$ cat src/rtl/spi_csr_pkg.sv
// Shared types and constants for the SPI-to-CSR bridge.
package spi_csr_pkg;

  localparam int BYTE_BITS  = 8;
  localparam int CMD_RW_BIT = 7;
  localparam int BIT_CNT_W  = $clog2(BYTE_BITS);

  typedef enum logic [2:0] {
    IDLE,
    CMD,
    ISSUE_RD,
    DATA,
    ISSUE_WR,
    DONE
  } state_t;

endpackage

$ cat src/rtl/spi_sync_edge.sv
// Two-flop synchroniser for an asynchronous pad signal, followed by a
// one-cycle rise/fall pulse detector in the clk_i domain.
module spi_sync_edge #(
  parameter logic RESET_VAL = 1'b0
) (
  input  logic clk_i,
  input  logic rst_i,
  input  logic async_i,
  output logic rise_o,
  output logic fall_o
);

  logic meta;
  logic sync;
  logic prev;

  // Synchronise the pad and keep one delayed copy for edge detection.
  always_ff @(posedge clk_i) begin
    if (rst_i) begin
      meta <= RESET_VAL;
      sync <= RESET_VAL;
      prev <= RESET_VAL;
    end else begin
      // NOTE: non-blocking so each flop takes its neighbour's pre-edge value;
      // blocking assignments would collapse the chain into a single flop.
      meta <= async_i;
      sync <= meta;
      prev <= sync;
    end
  end

  assign rise_o = sync & ~prev;
  assign fall_o = ~sync & prev;

endmodule

$ cat src/rtl/spi_csr_bridge.sv
// SPI mode-0 slave that decodes {rw, addr} + data frames and drives held
// read/write strobes on the CSR register-map port.
// Optional feature macro: SPI_BURST_EN (auto-incrementing multi-byte frames).
module spi_csr_bridge
  import spi_csr_pkg::*;
#(
  parameter int ADDR_WIDTH    = 7,
  parameter int DATA_WIDTH    = 8,
  parameter int STROBE_CYCLES = 3
) (
  input  logic                  clk_i,
  input  logic                  rst_i,
  input  logic                  sck_i,
  input  logic                  csn_i,
  input  logic                  mosi_i,
  output logic                  miso_o,
  output logic                  miso_oe_o,
  output logic [ADDR_WIDTH-1:0] addr_o,
  output logic [DATA_WIDTH-1:0] write_data_o,
  output logic                  write_en_o,
  output logic                  read_en_o,
  input  logic [DATA_WIDTH-1:0] read_data_i,
  output logic                  busy_o,
  output logic                  frame_err_o
);

  localparam int                   CNT_W       = $clog2(STROBE_CYCLES);
  localparam logic [CNT_W-1:0]     STROBE_LAST = CNT_W'(STROBE_CYCLES - 1);
  localparam logic [BIT_CNT_W-1:0] BIT_LAST    = BIT_CNT_W'(BYTE_BITS - 1);

  logic sck_rise;
  logic sck_fall;
  logic csn_rise;
  logic csn_fall;
  logic mosi_meta;
  logic mosi_s;
  logic selected;

  state_t                state;
  logic [BIT_CNT_W-1:0]  bit_cnt;
  logic [DATA_WIDTH-2:0] rx_sr;
  logic [DATA_WIDTH-1:0] rx_next;
  logic [DATA_WIDTH-1:0] tx_sr;
  logic                  is_read;
  logic [CNT_W-1:0]      strobe_cnt;
`ifdef SPI_BURST_EN
  logic                  byte_done;
`endif

  spi_sync_edge #(.RESET_VAL(1'b0)) u_sck_sync (
    .clk_i   (clk_i),
    .rst_i   (rst_i),
    .async_i (sck_i),
    .rise_o  (sck_rise),
    .fall_o  (sck_fall)
  );

  spi_sync_edge #(.RESET_VAL(1'b1)) u_csn_sync (
    .clk_i   (clk_i),
    .rst_i   (rst_i),
    .async_i (csn_i),
    .rise_o  (csn_rise),
    .fall_o  (csn_fall)
  );

  // Two-flop synchroniser for MOSI; same depth as sck so data lines up with the edge pulse.
  always_ff @(posedge clk_i) begin
    if (rst_i) begin
      mosi_meta <= 1'b0;
      mosi_s    <= 1'b0;
    end else begin
      mosi_meta <= mosi_i;
      mosi_s    <= mosi_meta;
    end
  end

  // miso_oe_o doubles as the registered "chip selected" flag; this is its next value.
  assign selected = csn_fall | (miso_oe_o & ~csn_rise);
  assign rx_next  = {rx_sr, mosi_s};

  // Frame FSM with all CSR-side outputs registered.
  always_ff @(posedge clk_i) begin
    if (rst_i) begin
      state        <= IDLE;
      bit_cnt      <= '0;
      rx_sr        <= '0;
      tx_sr        <= '0;
      is_read      <= 1'b0;
      strobe_cnt   <= '0;
      miso_o       <= 1'b0;
      miso_oe_o    <= 1'b0;
      addr_o       <= '0;
      write_data_o <= '0;
      write_en_o   <= 1'b0;
      read_en_o    <= 1'b0;
      busy_o       <= 1'b0;
      frame_err_o  <= 1'b0;
`ifdef SPI_BURST_EN
      byte_done    <= 1'b0;
`endif
    end else begin
      frame_err_o <= 1'b0;
      miso_oe_o   <= selected;

      // Shift out on every falling sck while selected; tx_sr is zero unless loaded by a read.
      if (sck_fall && selected) begin
        miso_o <= tx_sr[DATA_WIDTH-1];
        tx_sr  <= {tx_sr[DATA_WIDTH-2:0], 1'b0};
      end

      case (state)
        IDLE: begin
          if (csn_fall) begin
            state   <= CMD;
            bit_cnt <= '0;
            tx_sr   <= '0;
            miso_o  <= 1'b0;
`ifdef SPI_BURST_EN
            byte_done <= 1'b0;
`endif
          end
        end

        CMD: begin
          if (!selected) begin
            frame_err_o <= 1'b1;
            state       <= IDLE;
          end else if (sck_rise) begin
            rx_sr   <= rx_next[DATA_WIDTH-2:0];
            bit_cnt <= bit_cnt + 1'b1;
            if (bit_cnt == BIT_LAST) begin
              addr_o  <= rx_next[ADDR_WIDTH-1:0];
              is_read <= rx_next[CMD_RW_BIT];
              if (rx_next[CMD_RW_BIT]) begin
                read_en_o  <= 1'b1;
                busy_o     <= 1'b1;
                strobe_cnt <= '0;
                state      <= ISSUE_RD;
              end else begin
                state <= DATA;
              end
            end
          end
        end

        ISSUE_RD: begin
          strobe_cnt <= strobe_cnt + 1'b1;
          if (strobe_cnt == STROBE_LAST) begin
            read_en_o <= 1'b0;
            busy_o    <= 1'b0;
            tx_sr     <= read_data_i;
            state     <= selected ? DATA : IDLE;
          end
        end

        DATA: begin
          if (!selected) begin
`ifdef SPI_BURST_EN
            // Deselecting on a byte boundary after at least one data byte ends a burst cleanly.
            frame_err_o <= !(byte_done && bit_cnt == '0);
`else
            frame_err_o <= 1'b1;
`endif
            state <= IDLE;
          end else if (sck_rise) begin
            rx_sr   <= rx_next[DATA_WIDTH-2:0];
            bit_cnt <= bit_cnt + 1'b1;
            if (bit_cnt == BIT_LAST) begin
`ifdef SPI_BURST_EN
              byte_done <= 1'b1;
`endif
              if (is_read) begin
`ifdef SPI_BURST_EN
                addr_o     <= addr_o + ADDR_WIDTH'(1);
                read_en_o  <= 1'b1;
                busy_o     <= 1'b1;
                strobe_cnt <= '0;
                state      <= ISSUE_RD;
`else
                state <= DONE;
`endif
              end else begin
                write_data_o <= rx_next;
                write_en_o   <= 1'b1;
                busy_o       <= 1'b1;
                strobe_cnt   <= '0;
                state        <= ISSUE_WR;
              end
            end
          end
        end

        ISSUE_WR: begin
          strobe_cnt <= strobe_cnt + 1'b1;
          if (strobe_cnt == STROBE_LAST) begin
            write_en_o <= 1'b0;
            busy_o     <= 1'b0;
            if (!selected) begin
              state <= IDLE;
            end else begin
`ifdef SPI_BURST_EN
              addr_o <= addr_o + ADDR_WIDTH'(1);
              state  <= DATA;
`else
              state <= DONE;
`endif
            end
          end
        end

        DONE: begin
          if (!selected) state <= IDLE;
        end

        default: state <= IDLE;
      endcase
    end
  end

endmodule

$ cat config.mk
export PLATFORM = ihp-sg13g2
export DESIGN_NAME = spi_csr_bridge
export DESIGN_NICKNAME = d
export VERILOG_FILES = /design/src/rtl/spi_csr_pkg.sv /design/src/rtl/spi_sync_edge.sv /design/src/rtl/spi_csr_bridge.sv
export SDC_FILE = /design/constraint.sdc
export NUM_CORES = 1
export LEC_CHECK = 0
export BUFFER_PORTS_ARGS = -buffer_cell sg13g2_buf_2
export CAP_MARGIN = 5
export CORE_UTILIZATION = 45
export CTS_BUF_LIST = sg13g2_buf_8 sg13g2_buf_16
export DETAILED_ROUTE_END_ITERATION = 8
export GPL_ROUTABILITY_DRIVEN = 0
export PLACE_DENSITY = 0.78
export SYNTH_ARGS = -nofsm -noshare
export SYNTH_HDL_FRONTEND = slang
export SYNTH_SLANG_ARGS = --single-unit
$ cat constraint.sdc
create_clock -name clk_i -period 2.6 [get_ports clk_i]
set_input_delay 0.52 -clock clk_i [delete_from_list [all_inputs] [get_ports clk_i]]
set_output_delay 0.52 -clock clk_i [all_outputs]
set_load 0.01 [all_outputs]
==> out/qor.csv, run 1 <==
stage,metric,value,unit
placed_design,dpl cell area,5290,um2
worst_setup_path,CP bufs+invs,3,
cells_and_area,# diodes,0,
worst_setup_path,Most common cell on crit path,buf_1,
flow_run,max-cap viol count,0,
detailed_routing,Antenna Nets Post-Route,0,
global_routing,Total GRT Usage,5.66,%
run_status,status,"finished, final reports clean",
power_and_ir_drop,total chip power,1610,uW
detailed_routing,Routed Wire Length,7050,um
detailed_routing,via/cell ratio,5.37,
detailed_routing,routed wl Metal4,92,um
global_routing,largest net degree at the start of global routing,9,
cts,CTS root buffer,buf_8,
cts,Worst-Skew Late Latency,170,ps
synthesis,Avg Inst Size Synth,18.4,um2
placed_design,PortBufs,33,
placed_design,Place WS,1140,ps
synthesis,post-synthesis register bit count,53,
timing,PnR worst setup slack,1180,ps
die,Initial Utilization,46.7,%
power_and_ir_drop,Pleak,0.300,uW
synthesis,Yosys cell types,31,
worst_setup_path,Crit path max-delay family,simple AND/OR/NAND/NOR gates,
die,row cnt,26,
hold_path,HP Class,reg2reg,
die,Die Wd,137,um
detailed_routing,Metal3 WL post-DR,3080,um
cts,CTS tree,done,
global_routing,vias in the first global route,1973,
detailed_routing,First DRT Iteration DRCs,81,
cells_and_area,final net count,364,
timing,Slew Limit Fails,0,
die,Taps Inserted,0,
global_routing,first-pass GRT wire length,11800,um
placed_design,HPWL Detailed,5460,um
global_routing,GRT overflow,0,
cts,CTS Hold Buffers Added,0,
timing,final setup fails,0,
synthesis,"area leader, netlist",dfrbpq_1,
die,die area,18700,um2
cts,Post-CTS Setup Bufs,0,
timing,maximum clock frequency,703,MHz
synthesis,Synth top area share,55.9,%
worst_setup_path,CP max FO,8,
synthesis,register area share after synthesis,55.9,%
worst_setup_path,CP arrival,1470,ps
cells_and_area,share of cells above drive strength 1,14.5,%
die,DIE HEIGHT,137,um
cts,Max Root-Sink Buffers,2,
cts,H-tree depth,3,
power_and_ir_drop,Max VDD drop,0.00227,V
detailed_routing,Vias,1889,
timing,worst relative slew slack,90.0,%
power_and_ir_drop,Power per Cell Area,291,nW/um2
cells_and_area,final core occ,55.4,%
global_routing,initial antenna violation count,0,
timing,RSZ-0062 raised after global routing,false,
synthesis,Ys Warns,1,
worst_setup_path,startpoint types,flip-flop,
synthesis,Post-Syn Instances,252,
timing,Final Cycle Share,54.7,%
timing,final clock skew,3.93,ps
synthesis,synth cell count leaders,"dfrbpq_1 (53), a21oi_1 (29), nand2_1 (27)",
detailed_routing,sum of routed wire segments on Metal2,3880,um
synthesis,ranking of synthesized cells by area,"dfrbpq_1 (56%), mux2_1 (6.6%), a21oi_1 (5.7%)",
die,Core ar.,9950,um2
detailed_routing,wire per inst,20.0,um
detailed_routing,DRT Pass-1 Iters,4,
timing,Setup Total Neg Slack,0,ps
die,I/O Pins,34,
timing,max-fanout violation count,0,
worst_setup_path,critical path class,reg2reg,
cells_and_area,area added between synthesis and finish,18.8,%
synthesis,cell area after synthesis,4640,um2
worst_setup_path,CP max stage cell,and4_1,
worst_setup_path,CP required,2650,ps
cts,CTS sink count,53,
worst_setup_path,"Largest stage delay, worst path",300,ps
worst_setup_path,CP Cell Sequence,"inv_1, nor2_1, and4_1, buf_1, buf_1, nand2b_1, a21oi_1",
cts,cts bufs inserted,9,
synthesis,most common cell in the netlist,dfrbpq_1,
timing,Hold Fails Final Rpt,0,
detailed_routing,drt drc,0,
timing,Final Critical Period,1420,ps
worst_setup_path,CP endpoint kind,flip-flop,
synthesis,"Primary FF master, synth",dfrbpq_1,
timing,Worst-Margin Slew,250,ps
cells_and_area,final non-filler cell area,5520,um2
cts,clock input transition at the sequential cells of the worst setup and hold paths,30,ps
cts,post-cts sizing count,0,
==> metal layers <==
layer / part of all wire, % / track usage [%] / up-vias
Metal4: 1.3 / 0 / 0
Metal2: 55 / 14.3 / 820
Metal1: - / - / 1055
Metal5: 0 / 0 / -
Metal3: 44 / 8.93 / 14
==> registers in the layout (all words and copies together) (netlist names) <==
| name | flops |
|---|---|
| write_data_o | 8 |
| mosi_s | 1 |
| state | 3 |
| u_csn_sync.meta | 1 |
| miso_o | 1 |
| strobe_cnt | 2 |
| addr_o | 7 |
| rx_sr | 7 |
| u_sck_sync.prev | 1 |
| read_en_o | 1 |
| mosi_meta | 1 |
| write_en_o | 1 |
| u_sck_sync.meta | 1 |
| busy_o | 1 |
| tx_sr | 8 |
| u_csn_sync.prev | 1 |
| bit_cnt | 3 |
| frame_err_o | 1 |
| miso_oe_o | 1 |
| u_csn_sync.sync | 1 |
| u_sck_sync.sync | 1 |
| is_read | 1 |
==> final cells by class <==
type | instances | area, um2
clock inverters | 3 | 16.3
multi-input cells | 179 | 1860
tie cells | 53 | 385
fillers | 559 | 4440
flip-flops and latches | 53 | 2600
repair buffers | 49 | 415
inverters | 6 | 32.7
clock buffers | 9 | 212
==> power by group <==
part	total, uW	switching (uW)	internal (uW)
combinational	47.1	30.7	16.3
clock	448	190	258
sequential	1110	3.50	1110
total	1610	224	1380
==> worst paths after layout <==
path / from / to / slack (ps) / cells after the start
worst min register to register: mosi_meta$_SDFF_PP0_ / mosi_s$_SDFF_PP0_ / 260 / 1
worst max-delay path: state[0]$_SDFFE_PP0P_ / addr_o[0]$_SDFFE_PP0P_ / 1180 / 7
worst max register to register: state[0]$_SDFFE_PP0P_ / addr_o[0]$_SDFFE_PP0P_ / 1180 / 7
worst min-delay path: mosi_meta$_SDFF_PP0_ / mosi_s$_SDFF_PP0_ / 260 / 1
==> cell families after synthesis <==
family                 Yosys count  share of synthesized area, %
and+or+nand+nor                112                          22.2
DFF                             53                          55.9
AOI/OAI and AO/OA               50                          11.2
buffers and inverters           19                          3.91
muxes                           17                          6.64
other                            1                         0.156
==> through the flow <==
step / hold WS [ps] / instances
5_1_grt: 269 / 352
3_5_place_dp: 251 / 340
6_report: 260 / 352
2_1_floorplan: 246 / 304
3_3_place_gp: 250 / 340
4_1_cts: 260 / 352
==> cell usage in the layout (no fill, tap or decap) <==
master,netlist,layout
a22oi_1,2,2
or3_1,1,1
a21o_1,10,10
nand2_1,27,27
and4_1,1,1
nor4_2,1,1
nand2b_2,1,1
buf_1,6,16
nand2b_1,16,16
buf_2,1,33
nor3_1,6,6
nor2b_1,21,21
tiehi,1,53
o21ai_1,4,4
nor4_1,3,3
nor3_2,4,4
buf_8,1,9
a21oi_1,29,29
dfrbpq_1,53,53
nor2_1,6,6
inv_1,6,9
a221oi_1,4,4
mux2_1,17,17
and2_1,9,9
or2_1,4,4
a21oi_2,1,1
nor2b_2,1,1
nand3_1,8,8
nand4_1,2,2
or3_2,1,1
No activity file was read; power rests on OpenSTA's default activity.
==> inputs of run 2 (changes only) <==
PLACE_DENSITY = 0.81   (was 0.78)
clock period = 1.2 ns   (was 2.6 ns; I/O delays follow)
==> out/qor.csv, run 2 (same netlist as run 1, synthesis figures left out) <==
stage,metric,value,unit
cells_and_area,final non-filler cell area,5710,um2
detailed_routing,DRT Pass-1 Iters,4,
cells_and_area,final core occ,57.4,%
cts,H-tree depth,3,
timing,maximum clock frequency,895,MHz
hold_path,Hold Startpoint,mosi_i,
die,Initial Utilization,46.7,%
timing,Setup Total Neg Slack,0,ps
cts,Worst-Skew Late Latency,180,ps
power_and_ir_drop,Max VDD drop,0.00716,V
global_routing,vias in the first global route,2127,
hold_path,hold depth,2,
power_and_ir_drop,P_int,3000,uW
cells_and_area,final net count,382,
cells_and_area,biggest regs,"tx_sr x8, write_data_o x8",
cells_and_area,# diodes,0,
worst_setup_path,CP arrival,1160,ps
global_routing,initial antenna violation count,0,
worst_setup_path,Crit. Startpoint,miso_oe_o$_SDFF_PP0_,
timing,Hold Slack,212,ps
placed_design,dpl cell area,5440,um2
detailed_routing,Vias,2011,
timing,Final Cycle Share,93.1,%
cts,clock input transition at the sequential cells of the worst setup and hold paths,30,ps
timing,Hold Fails Final Rpt,0,
cts,CTS sink count,53,
run_status,status,"finished, final reports clean",
power_and_ir_drop,Switching Fraction,14.3,%
detailed_routing,wire per inst,20.8,um
detailed_routing,routed wl Metal4,175,um
global_routing,GRT overflow,0,
cts,Max Root-Sink Buffers,2,
worst_setup_path,reg2reg start,miso_oe_o$_SDFF_PP0_,
placed_design,HPWL Detailed,5920,um
worst_setup_path,CP required,1240,ps
cells_and_area,"non-filler cells, final",370,
timing,RSZ-0062 raised after global routing,false,
timing,Worst-Margin Slew,212,ps
die,DIE HEIGHT,137,um
die,I/O Pins,34,
die,Die Wd,137,um
power_and_ir_drop,Psw,500,uW
worst_setup_path,Reg2Reg Depth,6,
die,row cnt,26,
global_routing,Total GRT Usage,6.12,%
detailed_routing,Metal3 WL post-DR,3220,um
placed_design,placed cell count,357,
cts,CTS root buffer,buf_8,
detailed_routing,Routed Wire Length,7680,um
power_and_ir_drop,sequential power share,68.7,%
detailed_routing,drt drc,0,
die,die area,18700,um2
worst_setup_path,startpoint types,flip-flop,
power_and_ir_drop,Power per Cell Area,613,nW/um2
cts,cts bufs inserted,9,
timing,Slew Limit Fails,0,
power_and_ir_drop,Pleak,0.288,uW
die,Core ar.,9950,um2
die,Taps Inserted,0,
power_and_ir_drop,combinational share of power,3.4,%
timing,Final Critical Period,1120,ps
timing,final setup fails,0,
detailed_routing,First DRT Iteration DRCs,123,
global_routing,first-pass GRT wire length,12600,um
timing,final clock skew,3.42,ps
worst_setup_path,CP max FO,7,
worst_setup_path,critical path class,reg2reg,
worst_setup_path,CP endpoint kind,flip-flop,
power_and_ir_drop,Clock Power Share,28.0,%
cts,CTS tree,done,
detailed_routing,via/cell ratio,5.44,
placed_design,PortBufs,33,
detailed_routing,Antenna Nets Post-Route,0,
cells_and_area,"commonest non-fill, non-tap cells in the layout","dfrbpq_1 (53), tiehi (53), buf_2 (36), a21oi_1 (29), buf_1 (27)",
hold_path,HP Class,in2reg,
timing,max-fanout violation count,0,
cts,CTS Hold Buffers Added,0,
flow_run,max-cap viol count,0,
cells_and_area,area added between synthesis and finish,22.9,%
detailed_routing,sum of routed wire segments on Metal2,4280,um
cells_and_area,share of cells above drive strength 1,17.3,%
timing,worst relative slew slack,91.5,%
global_routing,largest net degree at the start of global routing,9,
==> run 2: changes by cell type in the layout (fill, tap and decap cells not counted), sizes merged <==
| cell | change |
|---|---|
| buf | +18 |
==> run 2: path summary, 6_finish.rpt <==
path / to / slack [ps]
hold reg to reg: mosi_s$_SDFF_PP0_ / 260
hold / removal: mosi_meta$_SDFF_PP0_ / 210
setup / recovery: write_data_o[5]$_SDFFE_PP0P_ / 80
setup reg to reg: write_data_o[5]$_SDFFE_PP0P_ / 80
==> run 2: what timing repair did <==
| item | CTS | global route |
|---|---|---|
| setup buffers | 0 | 1 |
| endpoints found under the setup margin | 0 | 28 |
| gates resized for setup | 0 | 10 |
==> run 2: metal layers <==
metal / vias to the layer above / part of all wire, % / GRT usage [%]
Metal1: 1095 / - / -
Metal2: 876 / 56 / 15.7
Metal3: 40 / 42 / 9.44
Metal4: 0 / 2.3 / 0.0760
Metal5: - / 0 / 0
==> run 2: power by group through the flow <==
stage / Clock (uW) / Combinational, uW / Sequential (uW)
CTS: 999 / 113 / 2400
global placement: 0 / 110 / 2430
floorplan: 0 / 71.8 / 2430
global route: 1070 / 133 / 2400
finish: 979 / 118 / 2410
detailed placement: 0 / 112 / 2430
==> run 2: critical path: stages (launching register included) <==
cell,delay [ps]
dfrbpq_1,190
nor2b_2,140
a21o_2,130
nand4_1,150
buf_4,140
mux2_1,140
nor2b_1,110
==> run 2: cell type report <==
class | count | area, um2
clock buffers | 9 | 212
clock inverters | 3 | 16.3
fillers | 554 | 4240
inverters | 6 | 32.7
multi-input cells | 179 | 1880
flip-flops and latches | 53 | 2600
tie cells | 53 | 385
repair buffers | 67 | 590
==> run 2: per-stage QoR <==
stage               power (uW)  worst slack [ps]
floorplan                 2500              68.8
global placement          2540              49.1
detailed placement        2540              25.6
CTS                       3520              8.73
global route              3610              1.57
finish                    3500              82.7
